File: src/rtl/uart_cmd_parser.sv
// Joint command frame parser downstream of the UART receiver: 4-phase byte handshake,
// 5-byte frame assembly (SYNC, ID, HI, LO, CSUM), validation and inter-byte timeout.
module uart_cmd_parser #(
  parameter logic [7:0]  SYNC_BYTE      = 8'hA5,
  parameter int          NUM_JOINTS     = 6,
  parameter logic [15:0] ANGLE_MAX      = 16'd3600,
  parameter int          TIMEOUT_CYCLES = 100000
) (
  input  logic        i_clk,
  input  logic        i_rst,
  input  logic [7:0]  rx_data,
  input  logic        rx_converted,
  input  logic        rx_valid,
  output logic        rx_flush,
  output logic        cmd_valid,
  output logic [2:0]  cmd_joint,
  output logic [15:0] cmd_angle,
  output logic        frame_err,
  output logic [1:0]  err_code,
  output logic        busy
);

  localparam int TW = $clog2(TIMEOUT_CYCLES + 1);

  typedef enum logic [2:0] {
    WAIT_SYNC = 3'd0,
    GET_ID    = 3'd1,
    GET_HI    = 3'd2,
    GET_LO    = 3'd3,
    GET_CSUM  = 3'd4
  } state_t;

  typedef enum logic {
    HS_IDLE = 1'b0,
    HS_WAIT = 1'b1
  } hs_t;

  // 8-bit XOR over the payload bytes; SYNC is not part of the sum
  function automatic logic [7:0] frame_csum(input logic [7:0] id, input logic [7:0] hi,
                                            input logic [7:0] lo);
    return id ^ hi ^ lo;
  endfunction

  state_t         state_r, state_nx_s;
  hs_t            hs_r, hs_nx_s;
  logic           flush_r, flush_nx_s;
  logic           consume_s;
  logic [TW-1:0]  tmo_r, tmo_nx_s;
  logic           timeout_s;
  logic [7:0]     id_r, id_nx_s;
  logic [7:0]     hi_r, hi_nx_s;
  logic [7:0]     lo_r, lo_nx_s;
  logic           par_bad_r, par_bad_nx_s;
  logic           cmd_valid_r, cmd_valid_nx_s;
  logic [2:0]     cmd_joint_r, cmd_joint_nx_s;
  logic [15:0]    cmd_angle_r, cmd_angle_nx_s;
  logic           frame_err_r, frame_err_nx_s;
  logic [1:0]     err_code_r, err_code_nx_s;
  logic           busy_r;

  // Receiver handshake: accept one byte, then hold flush until converted drops
  always_comb begin
    hs_nx_s    = hs_r;
    flush_nx_s = flush_r;
    consume_s  = 1'b0;
    case (hs_r)
      HS_IDLE: begin
        if (rx_converted) begin
          consume_s  = 1'b1;
          hs_nx_s    = HS_WAIT;
          flush_nx_s = 1'b1;
        end else begin
          hs_nx_s    = HS_IDLE;
          flush_nx_s = 1'b0;
        end
      end
      HS_WAIT: begin
        if (!rx_converted) begin
          hs_nx_s    = HS_IDLE;
          flush_nx_s = 1'b0;
        end else begin
          hs_nx_s    = HS_WAIT;
          flush_nx_s = 1'b1;
        end
      end
      default: begin
        hs_nx_s    = HS_IDLE;
        flush_nx_s = 1'b0;
      end
    endcase
  end

  // Inter-byte timeout counter; a byte consumed on the expiry edge cancels the timeout
  always_comb begin
    timeout_s = (state_r != WAIT_SYNC) && (tmo_r == TW'(TIMEOUT_CYCLES - 1)) && !consume_s;
    if (consume_s || (state_r == WAIT_SYNC)) begin
      tmo_nx_s = {TW{1'b0}};
    end else if (tmo_r != {TW{1'b1}}) begin
      tmo_nx_s = tmo_r + TW'(1);
    end else begin
      tmo_nx_s = tmo_r;
    end
  end

  // Frame parser next-state and result generation
  always_comb begin
    state_nx_s     = state_r;
    id_nx_s        = id_r;
    hi_nx_s        = hi_r;
    lo_nx_s        = lo_r;
    par_bad_nx_s   = par_bad_r;
    cmd_valid_nx_s = 1'b0;
    cmd_joint_nx_s = cmd_joint_r;
    cmd_angle_nx_s = cmd_angle_r;
    frame_err_nx_s = 1'b0;
    err_code_nx_s  = err_code_r;
    if (consume_s) begin
      case (state_r)
        WAIT_SYNC: begin
          if (rx_data == SYNC_BYTE) begin
            state_nx_s   = GET_ID;
            par_bad_nx_s = ~rx_valid;
          end else begin
            state_nx_s   = WAIT_SYNC;
          end
        end
        GET_ID: begin
          id_nx_s      = rx_data;
          par_bad_nx_s = par_bad_r | ~rx_valid;
          state_nx_s   = GET_HI;
        end
        GET_HI: begin
          hi_nx_s      = rx_data;
          par_bad_nx_s = par_bad_r | ~rx_valid;
          state_nx_s   = GET_LO;
        end
        GET_LO: begin
          lo_nx_s      = rx_data;
          par_bad_nx_s = par_bad_r | ~rx_valid;
          state_nx_s   = GET_CSUM;
        end
        GET_CSUM: begin
          state_nx_s = WAIT_SYNC;
          // Check priority: parity, checksum, then id/angle range
          if (par_bad_r || !rx_valid) begin
            frame_err_nx_s = 1'b1;
            err_code_nx_s  = 2'd0;
          end else if (frame_csum(id_r, hi_r, lo_r) != rx_data) begin
            frame_err_nx_s = 1'b1;
            err_code_nx_s  = 2'd1;
          end else if ((id_r >= 8'(NUM_JOINTS)) || ({hi_r, lo_r} > ANGLE_MAX)) begin
            frame_err_nx_s = 1'b1;
            err_code_nx_s  = 2'd2;
          end else begin
            cmd_valid_nx_s = 1'b1;
            cmd_joint_nx_s = id_r[2:0];
            cmd_angle_nx_s = {hi_r, lo_r};
          end
        end
        default: begin
          state_nx_s = WAIT_SYNC;
        end
      endcase
    end else if (timeout_s) begin
      state_nx_s     = WAIT_SYNC;
      frame_err_nx_s = 1'b1;
      err_code_nx_s  = 2'd3;
    end else begin
      state_nx_s     = state_r;
    end
  end

  // State and output registers
  always_ff @(posedge i_clk) begin
    if (i_rst) begin
      state_r     <= WAIT_SYNC;
      hs_r        <= HS_IDLE;
      flush_r     <= 1'b0;
      tmo_r       <= {TW{1'b0}};
      id_r        <= 8'd0;
      hi_r        <= 8'd0;
      lo_r        <= 8'd0;
      par_bad_r   <= 1'b0;
      cmd_valid_r <= 1'b0;
      cmd_joint_r <= 3'd0;
      cmd_angle_r <= 16'd0;
      frame_err_r <= 1'b0;
      err_code_r  <= 2'd0;
      busy_r      <= 1'b0;
    end else begin
      state_r     <= state_nx_s;
      hs_r        <= hs_nx_s;
      flush_r     <= flush_nx_s;
      tmo_r       <= tmo_nx_s;
      id_r        <= id_nx_s;
      hi_r        <= hi_nx_s;
      lo_r        <= lo_nx_s;
      par_bad_r   <= par_bad_nx_s;
      cmd_valid_r <= cmd_valid_nx_s;
      cmd_joint_r <= cmd_joint_nx_s;
      cmd_angle_r <= cmd_angle_nx_s;
      frame_err_r <= frame_err_nx_s;
      err_code_r  <= err_code_nx_s;
      busy_r      <= (state_nx_s != WAIT_SYNC);
    end
  end

  assign rx_flush  = flush_r;
  assign cmd_valid = cmd_valid_r;
  assign cmd_joint = cmd_joint_r;
  assign cmd_angle = cmd_angle_r;
  assign frame_err = frame_err_r;
  assign err_code  = err_code_r;
  assign busy      = busy_r;

endmodule
File: config.mk
export PLATFORM = asap7
export DESIGN_NAME = uart_cmd_parser
export DESIGN_NICKNAME = d
export VERILOG_FILES = /design/src/rtl/uart_cmd_parser.sv
export SDC_FILE = /design/constraint.sdc
export NUM_CORES = 1
export LEC_CHECK = 0
export BUFFER_PORTS_ARGS = -buffer_cell BUFx2_ASAP7_75t_R
export CORE_MARGIN = 3
export CORE_UTILIZATION = 40
export CORNER = TC
export DETAILED_ROUTE_END_ITERATION = 10
export MAX_ROUTING_LAYER = M5
export PLACE_DENSITY = 0.58
export SLEW_MARGIN = 5
export SYNTH_ARGS = -nofsm -noshare
export SYNTH_HDL_FRONTEND = slang
export SYNTH_SLANG_ARGS = --single-unit
File: constraint.sdc
# times in ps, capacitances in fF
create_clock -name i_clk -period 340 [get_ports i_clk]
set_input_delay 51 -clock i_clk [delete_from_list [all_inputs] [get_ports i_clk]]
set_output_delay 51 -clock i_clk [all_outputs]
set_load 5 [all_outputs]
==> out/metrics.csv, run 1 <==
stage,metric,value,unit
outcome,status,"complete, no violations",
clock_tree,Clock transition at path regs,22,ps
yosys,Yosys top cell area share,42.05,%
final_layout,number of nets in the layout,430,
yosys,synthesized netlist cell count,363,
grt,GR Layer Usage M3,6.995,%
final_layout,post-route cell area,55.72,µm²
yosys,mapped cell area,48.54,µm²
floorplanning,die width,17.02,µm
yosys,Ys Warns,1,
timing,final hold vios,0,
timing,fmax,3.054,GHz
timing,Post-Route Setup TNS,0,ps
setup_path,Critical Path AT,385,ps
route,DRT M2 WL,450,µm
yosys,Netlist cell types,29,
route,vias per std cell,6.541,
yosys,post-synth net total,375,
timing,Worst-Margin Slew,138.6,ps
route,routed vias,3264,
grt,grt total ovfl,0,
clock_tree,H-tree level count,3,
timing,max-slew violations,0,
floorplanning,site row count,39,
clock_tree,CTS max path bufs,2,
timing,Max-slew headroom,56.70,%
final_layout,synthesis-to-finish area growth,14.81,%
grt,pin count of the biggest net entering global routing,28,
yosys,"Seq/Total Area, Yosys",42.05,%
place,Placer Congestion,0.5939,
setup_path,Critical Path Source Type,register,
grt,GR peak layer,M2,
yosys,"top cells by area, synth","DFFHQNx1, OA211x2, XNOR2x2",
route,M4 WL,68,µm
floorplanning,I/O pins,37,
yosys,Avg Inst Size Synth,0.1337,µm²
place,Placed Area,54.34,µm²
clock_tree,CTS root buf,BUFx4,
floorplanning,Core ar.,115.4,µm²
route,first drt pass iteration count,2,
grt,M2 GRT Util,9.848,%
final_layout,fraction of layout instances using a drive strength above 1,42.76,%
min_path,Hold Path Class,in -> reg,
route,DRT iter0 DRCs,86,
power,pwr dens,7303,nW/µm²
route,Remaining DRCs,0,
floorplanning,die height,17.02,µm
route,Routed M3 length,411,µm
place,DP HPWL,719.5,µm
clock_tree,worst-skew pair later-pin latency,62,ps
yosys,synthesis-stage register bit count,70,
grt,gr usage total,5.252,%
grt,first-pass GRT wire length,1505,µm
grt,number of global-route vias before repair,3007,
power,Worst VDD drop,0.003737,V
route,Final ANT Viol Nets,0,
clock_tree,# clock sinks,70,
setup_path,critical path class,reg -> reg,
timing,Final setup viols,0,
final_layout,Fill cells,619,
timing,skew final,3.759,ps
yosys,Synth area leader,DFFHQNx1,
setup_path,CP Capture Type,register,
power,P_leak,0.05654,µW
clock_tree,number of buffers created by CTS,9,
timing,Final min period,327.5,ps
timing,RSZ-0062 raised after global routing,false,
setup_path,worst-path maximum fanout,7,
floorplanning,Starting Density,42.05,%
setup_path,CP required,397,ps
flow_run,number of max-cap violations,0,
route,drt total wl,952,µm
grt,M4 GRT Util,1.664,%
floorplanning,die area,289.5,µm²
place,port bufs,36,
timing,"Period Utilization, post-route",96.31,%
clock_tree,TritonCTS clock tree,done,
final_layout,Ant. Diodes,0,
route,DR WL/cell,1.908,µm
==> metal layers <==
| metal | vias to the layer above | share of wire [%] |
|---|---|---|
| M1 | 1338 | - |
| M2 | 1767 | 47 |
| M3 | 127 | 43 |
| M4 | 32 | 7.1 |
| M5 | 0 | 2.3 |
| M6 | 0 | 0 |
| M7 | - | 0 |
==> cells in the mapped netlist <==
library cell and instances:
XOR2x2 7, BUFx3 2, OR5x1 4, BUFx6f 1, NOR3x2 1, INVx1 54, OR3x1 10, OA211x2 45
BUFx2 14, OR4x1 8, OR2x2 5, AND3x1 13, OAI21x1 6, AND5x1 2, OA31x2 1, NAND2x1 34
NOR2x1 6, AO32x1 2, AO21x1 17, DFFHQNx1 70, AO221x1 2, NOR3x1 1, AND2x2 18, AOI21x1 3
AND2x4 1, XNOR2x2 24, OA21x2 2, NAND3x1 1, AND4x1 9
==> final cells by class <==
class,instances,area [µm²],share of cell area (%)
clock buffer,13,1.298,2.329
clock inverter,1,0.07290,0.1308
inverter,54,2.362,4.239
multi-input combinational,222,24.44,43.85
sequential,70,20.41,36.63
tap,78,2.274,4.082
timing repair buffer,61,4.870,8.739
==> cell families after synthesis <==
| family | count (synthesis) | synth area share [%] |
|---|---|---|
| buffers and inverters | 71 | 7.630 |
| AOI/OAI and AO/OA | 78 | 17.99 |
| and+or+nand+nor | 113 | 22.08 |
| DFF | 70 | 42.05 |
| xor gates and xnor gates | 31 | 10.24 |
==> worst paths after layout <==
path | from | end | slack (ps) | cells past startpoint
setup / recovery | tmo_r[4] | err_code[1] | 13 | 6
hold reg to reg | cmd_angle[12] | cmd_angle[12] | 60 | 2
hold / removal | i_rst | par_bad_r | 6 | 2
setup reg to reg | tmo_r[4] | err_code[1] | 13 | 6
==> timing repair <==
action / in CTS / in global routing
setup endpoints to repair: 0 / 1
setup buffers: 0 / 0
hold buffers: 0 / 0
gates resized for setup: 0 / 1
==> sequential cells by signal, summed over array words and instances (netlist names), 2 cells and up <==
signal,flops
tmo_r,17
cmd_angle,16
hi_r,8
id_r,8
lo_r,8
cmd_joint,3
state_r,3
err_code,2
==> power by group <==
group / switching [µW] / internal [µW] / total (µW) / leakage [µW]
clock network: 81.1 / 65.2 / 146 / 0.00156
registers: 0.390 / 242 / 243 / 0.0153
logic: 9.72 / 8.07 / 17.8 / 0.0397
total: 91.2 / 316 / 407 / 0.0565
==> worst max-delay path, cell delays in order, from the launching register on <==
cell      delay [ps]
DFFHQNx1          55
OR5x1             69
OR4x1             44
OR4x2             61
AND2x4            28
OR3x1             28
OA211x2           35
==> placed cells by master, fill, tap and decap left out, types with 2 or more instances in the layout <==
master	Yosys	routed
DFFHQNx1	70	70
INVx1	54	54
OA211x2	45	45
BUFx2	14	38
NAND2x1	34	34
XNOR2x2	24	24
BUFx3	2	24
AND2x2	18	18
AO21x1	17	17
AND3x1	13	13
OR3x1	10	10
AND4x1	9	9
BUFx4	0	9
XOR2x2	7	7
OR4x1	8	7
NOR2x1	6	6
OAI21x1	6	6
OR2x2	5	5
OR5x1	4	4
AOI21x1	3	3
AO32x1	2	2
OA21x2	2	2
AND5x1	2	2
AO221x1	2	2
BUFx4f	0	2
==> metrics by stage <==
step,hold slack [ps],cells,worst slack (ps),total power (µW),utilization [%]
2_1_floorplan,48.16,363,20.55,264.9,-
3_3_place_gp,59.27,485,12.76,271.0,47.08
3_5_place_dp,59.56,485,10.41,271.1,47.08
4_1_cts,4.033,499,7.829,409.7,48.26
5_1_grt,2.729,499,6.329,418.3,48.28
6_report,5.992,499,12.55,406.9,48.28
(Power assumes the default switching activity.)
==> run 2: changes to the inputs <==
Settings changed: ABC_AREA from default to 1, PLACE_DENSITY 0.58 to 0.57.
==> out/metrics.csv, run 2 <==
stage,metric,value,unit
outcome,status,"complete, no violations",
yosys,post-synthesis adder-cell area fraction,0,%
setup_path,CP required,388,ps
timing,Final min period,309.8,ps
final_layout,Fill cells,727,
route,vias per std cell,6.192,
timing,fmax,3.228,GHz
power,P_leak,0.05946,µW
clock_tree,Post-CTS Setup Bufs,0,
setup_path,CP Capture Type,register,
yosys,"Seq/Total Area, Yosys",36.49,%
clock_tree,post-CTS sizing,0,
power,pwr dens,7007,nW/µm²
grt,gr usage total,5.375,%
route,DR WL/cell,1.883,µm
timing,final hold vios,0,
place,Placed Cells,541,
floorplanning,I/O pins,37,
yosys,"top cells by area, synth","DFFHQNx1, XOR2x2, OA21x2",
timing,Final setup viols,0,
floorplanning,die height,17.83,µm
timing,Post-Route Setup TNS,0,ps
final_layout,post-route insts no fill,557,
route,routed vias,3449,
power,power consumption,436.4,µW
setup_path,Critical Path Source Type,register,
setup_path,worst-path maximum fanout,12,
yosys,synthesized netlist cell count,429,
route,DRT iter0 DRCs,105,
yosys,synthesis-stage register bit count,70,
final_layout,post-route cell area,62.27,µm²
route,first drt pass iteration count,3,
grt,number of global-route vias before repair,3351,
place,port bufs,36,
final_layout,Ant. Diodes,0,
setup_path,critical path class,reg -> reg,
flow_run,number of max-cap violations,0,
yosys,mapped cell area,55.94,µm²
yosys,Compound-Gate Fraction of Synth Area,20.17,%
yosys,largest family of logic cells by synthesized area,simple AND/OR/NAND/NOR gates,
place,Placer Congestion,0.5887,
final_layout,synthesis-to-finish area growth,11.31,%
yosys,Synth area leader,DFFHQNx1,
floorplanning,Core ar.,133.5,µm²
final_layout,max reg flops,17,
timing,max-slew violations,0,
place,Placed Area,60.58,µm²
min_path,Hold Path Class,in -> reg,
yosys,Yosys top cell area share,36.49,%
floorplanning,die area,317.8,µm²
clock_tree,worst-skew pair later-pin latency,63,ps
grt,grt total ovfl,0,
clock_tree,CTS root buf,BUFx4,
yosys,post-synth net total,441,
yosys,most instantiated cells after synthesis,"INVx1, DFFHQNx1, OA21x2, XOR2x2, NAND2x1",
timing,"Period Utilization, post-route",91.12,%
yosys,Synth Flop Type,DFFHQNx1,
floorplanning,Starting Density,41.91,%
timing,RSZ-0062 raised after global routing,false,
yosys,simple-gate share of the synthesized area,21.21,%
timing,skew final,4.077,ps
place,DP HPWL,808,µm
clock_tree,TritonCTS clock tree,done,
final_layout,Reg area,20.41,µm²
clock_tree,H-tree level count,3,
grt,pin count of the biggest net entering global routing,34,
route,drt total wl,1049,µm
final_layout,number of nets in the layout,480,
final_layout,most frequent cells in the layout,"INVx1, DFFHQNx1, OA21x2",
floorplanning,die width,17.83,µm
yosys,most common cell in the netlist,INVx1,
yosys,Avg Inst Size Synth,0.1304,µm²
clock_tree,number of buffers created by CTS,9,
timing,Max-slew headroom,64.64,%
yosys,"Async S/R FF share, synth",0,%
power,Worst VDD drop,0.002356,V
route,Remaining DRCs,0,
final_layout,Multi-input gate area,30.57,µm²
clock_tree,hold_buf cts,0,
yosys,Ys Warns,1,
route,Final ANT Viol Nets,0,
clock_tree,# clock sinks,70,
setup_path,Critical Path AT,358,ps
grt,first-pass GRT wire length,1676,µm
yosys,Netlist cell types,29,
floorplanning,site row count,42,
clock_tree,Clock transition at path regs,23,ps
final_layout,"most common cell after layout, fill and taps aside",INVx1,
clock_tree,CTS max path bufs,2,
final_layout,Biggest register,tmo_r,
timing,Worst-Margin Slew,113.2,ps
yosys,xor/xnor share of the synthesized area,13.27,%
final_layout,fraction of layout instances using a drive strength above 1,35.10,%
run 2: changes by cell type after synthesis, sizes merged, moves of 7 or more:
cell   delta
XNOR2     -9
OA21     +40
OA211    -34
XOR2     +23
NAND3    +17
AOI21    +22
OR3       -8
INV      +27
AND2      -7
OR4       -8
NOR2     +10
run 2: worst paths after layout:
| check | startpoint | to | slack, ps | depth (start not counted) |
|---|---|---|---|---|
| min reg2reg | tmo_r[14] | tmo_r[14] | 58 | 1 |
| max | hi_r[1] | cmd_angle[1] | 30 | 9 |
| max reg2reg | hi_r[1] | cmd_angle[1] | 30 | 9 |
| min | rx_converted | rx_flush | 9 | 2 |
run 2: metrics by stage:
stage	util, %	hold WS (ps)	setup slack (ps)
floorplan	-	55.22	60.77
global placement	45.38	57.15	29.43
detailed placement	45.38	58.27	27.08
CTS	46.65	6.721	30.65
global route	46.65	5.674	16.52
finish	46.65	8.669	30.19
run 2: area by class of cell:
class	instances	share of cell area, %
clock buffer	14	2.482
clock inverter	2	0.2341
multi-input combinational	261	49.10
sequential	70	32.78
inverter	81	5.713
tap	84	3.934
timing repair buffer	45	5.760
run 2: logic make-up after synthesis:
family | count (synthesis)
AO/OA/AOI/OAI | 107
XOR/XNOR | 45
buffers and inverters | 98
flip-flops | 70
AND/OR/NAND/NOR | 109
run 2: worst max-delay path, cell delays in order, from the launching register on:
cell	delay (ps)
DFFHQNx1	67
XNOR2x1	34
XNOR2x1	26
NAND2x1	16
NOR2x1	23
NAND3x2	23
NOR2x2	32
BUFx6f	33
AO21x1	25
AOI21x1	12
run 2: power by group:
part,internal (µW),switching [µW],leakage [µW]
clock network,80.9,88.1,0.00201
logic,10.1,14.7,0.0421
registers,242,0.216,0.0153
run 2: per-layer routing:
layer | routed length [µm] | vias to the layer above | track usage, %
M7 | 0 | - | -
M6 | 0 | 0 | -
M5 | 34 | 0 | 1.537
M4 | 80 | 31 | 1.877
M3 | 490 | 113 | 7.715
M2 | 443 | 1874 | 9.030
M1 | - | 1431 | -
==> run 3: changes to the inputs <==
Settings changed: CORE_UTILIZATION 40 to 60, PLACE_DENSITY 0.57 to 0.8.
==> out/metrics.csv, run 3 (same netlist as run 2, synthesis figures left out) <==
stage,metric,value,unit
outcome,status,"complete, no violations",
place,DP HPWL,766,µm
timing,max-slew violations,0,
clock_tree,Clock transition at path regs,36,ps
setup_path,crit-path most repeated cell,XNOR2x1,
final_layout,fraction of layout instances using a drive strength above 1,34.82,%
final_layout,max reg flops,17,
clock_tree,H-tree level count,3,
floorplanning,die area,245.1,µm²
grt,grt total ovfl,0,
floorplanning,site row count,34,
timing,Worst-Margin Slew,106.5,ps
route,DR WL/cell,1.846,µm
grt,number of global-route vias before repair,3285,
setup_path,CP Capture Type,register,
power,Worst VDD drop,0.002769,V
grt,gr usage total,6.364,%
power,P_leak,0.05926,µW
clock_tree,TritonCTS clock tree,done,
clock_tree,CTS root buf,BUFx2,
clock_tree,CTS max path bufs,2,
final_layout,number of nets in the layout,478,
setup_path,worst-path maximum fanout,21,
min_path,Hold Path Class,in -> reg,
place,Placed Area,59.88,µm²
clock_tree,post-CTS sizing,0,
floorplanning,Core ar.,88.24,µm²
setup_path,CP Cell Sequence,XNOR2x1 -> XNOR2x1 -> NAND2x1 -> NOR2x1 -> NAND3x2 -> NOR2x2 -> BUFx6f -> AO21x1 -> AOI21x1,
clock_tree,# clock sinks,70,
grt,pin count of the biggest net entering global routing,34,
setup_path,critical path class,reg -> reg,
power,Clk pwr share,40.9,%
place,port bufs,36,
power,sequential group share of total power,53.6,%
route,routed vias,3482,
timing,"Period Utilization, post-route",95.71,%
flow_run,number of max-cap violations,0,
final_layout,Ant. Diodes,0,
floorplanning,die width,15.66,µm
power,switching pwr,101.0,µW
clock_tree,hold_buf cts,0,
power,pwr dens,7304,nW/µm²
floorplanning,die height,15.66,µm
timing,Final setup viols,0,
setup_path,Critical Path AT,372,ps
route,Remaining DRCs,0,
clock_tree,Post-CTS Setup Bufs,0,
timing,fmax,3.073,GHz
clock_tree,worst-skew pair later-pin latency,64,ps
power,Net Sw Frac,22.36,%
final_layout,Biggest register,tmo_r,
floorplanning,Starting Density,63.40,%
timing,final hold vios,0,
power,internal power,350.4,µW
setup_path,Critical Path Source Type,register,
route,first drt pass iteration count,3,
timing,Final min period,325.4,ps
route,drt total wl,995,µm
floorplanning,I/O pins,37,
timing,RSZ-0062 raised after global routing,false,
setup_path,largest stage delay on the critical path,76,ps
setup_path,CP required,387,ps
final_layout,"most common cell after layout, fill and taps aside",INVx1,
final_layout,synthesis-to-finish area growth,10.48,%
timing,Post-Route Setup TNS,0,ps
timing,skew final,6.190,ps
final_layout,post-route cell area,61.80,µm²
grt,first-pass GRT wire length,1580,µm
place,Placer Congestion,0.5774,
route,Final ANT Viol Nets,0,
power,combinational power share,5.5,%
route,DRT iter0 DRCs,51,
final_layout,most frequent cells in the layout,"INVx1, DFFHQNx1, BUFx2",
clock_tree,number of buffers created by CTS,9,
setup_path,CP max-delay cell,DFFHQNx1,
route,vias per std cell,6.460,
timing,Max-slew headroom,66.70,%
[run 3: cell count changes in the layout (fill, tap and decap cells not counted), sizes merged]
cell	change
INV	-2
[run 3: path summary, 6_finish.rpt]
| kind | slack (ps) | start | cells past startpoint | end |
|---|---|---|---|---|
| worst max-delay path | 15 | id_r[3] | 9 | cmd_angle[11] |
| worst min-delay path | 6 | rx_converted | 2 | rx_flush |
| worst max register to register | 15 | id_r[3] | 9 | cmd_angle[11] |
| worst min register to register | 57 | tmo_r[14] | 1 | tmo_r[14] |
[run 3: layout make-up]
| type | instances | area (µm²) |
|---|---|---|
| clock buffer | 16 | 1.925 |
| fill | 475 | 26.43 |
| inverter | 81 | 3.558 |
| multi-input combinational | 261 | 30.57 |
| sequential | 70 | 20.41 |
| tap | 68 | 1.983 |
| timing repair buffer | 43 | 3.353 |
[run 3: layer usage]
metal | wire (µm) | track usage [%] | up-vias
M1 | - | - | 1424
M2 | 400 | 10.91 | 1876
M3 | 478 | 9.669 | 155
M4 | 84 | 1.692 | 27
M5 | 32 | 1.394 | 0
M6 | 0 | - | 0
M7 | 0 | - | -
[run 3: metrics by stage]
step | hold WS [ps] | worst slack [ps] | std cells | util (%) | total power, µW
2_1_floorplan | 55.22 | 60.77 | 429 | - | 272.3
3_3_place_gp | 57.13 | 30.77 | 523 | 67.86 | 277.6
3_5_place_dp | 58.08 | 26.37 | 523 | 67.86 | 277.7
4_1_cts | 5.672 | 15.91 | 539 | 70.04 | 452.0
5_1_grt | 2.690 | 2.082 | 539 | 70.04 | 461.9
6_report | 6.486 | 14.60 | 539 | 70.04 | 451.4
[run 3: worst max-delay path: cells and delay by family, from the launching register on]
family	cells	cell delay (ps)
buf+inv	1	36
flops	1	76
simple gates	4	85
xor+xnor	2	64
compound gates	2	43
[run 3: power groups by stage]
| stage | logic, µW | clock network [µW] | registers [µW] |
|---|---|---|---|
| detailed placement | 24.8 | 0 | 253 |
| finish | 25.0 | 185 | 242 |
| global route | 25.9 | 194 | 242 |
| floorplan | 19.4 | 0 | 253 |
| CTS | 25.0 | 185 | 242 |
| global placement | 24.6 | 0 | 253 |
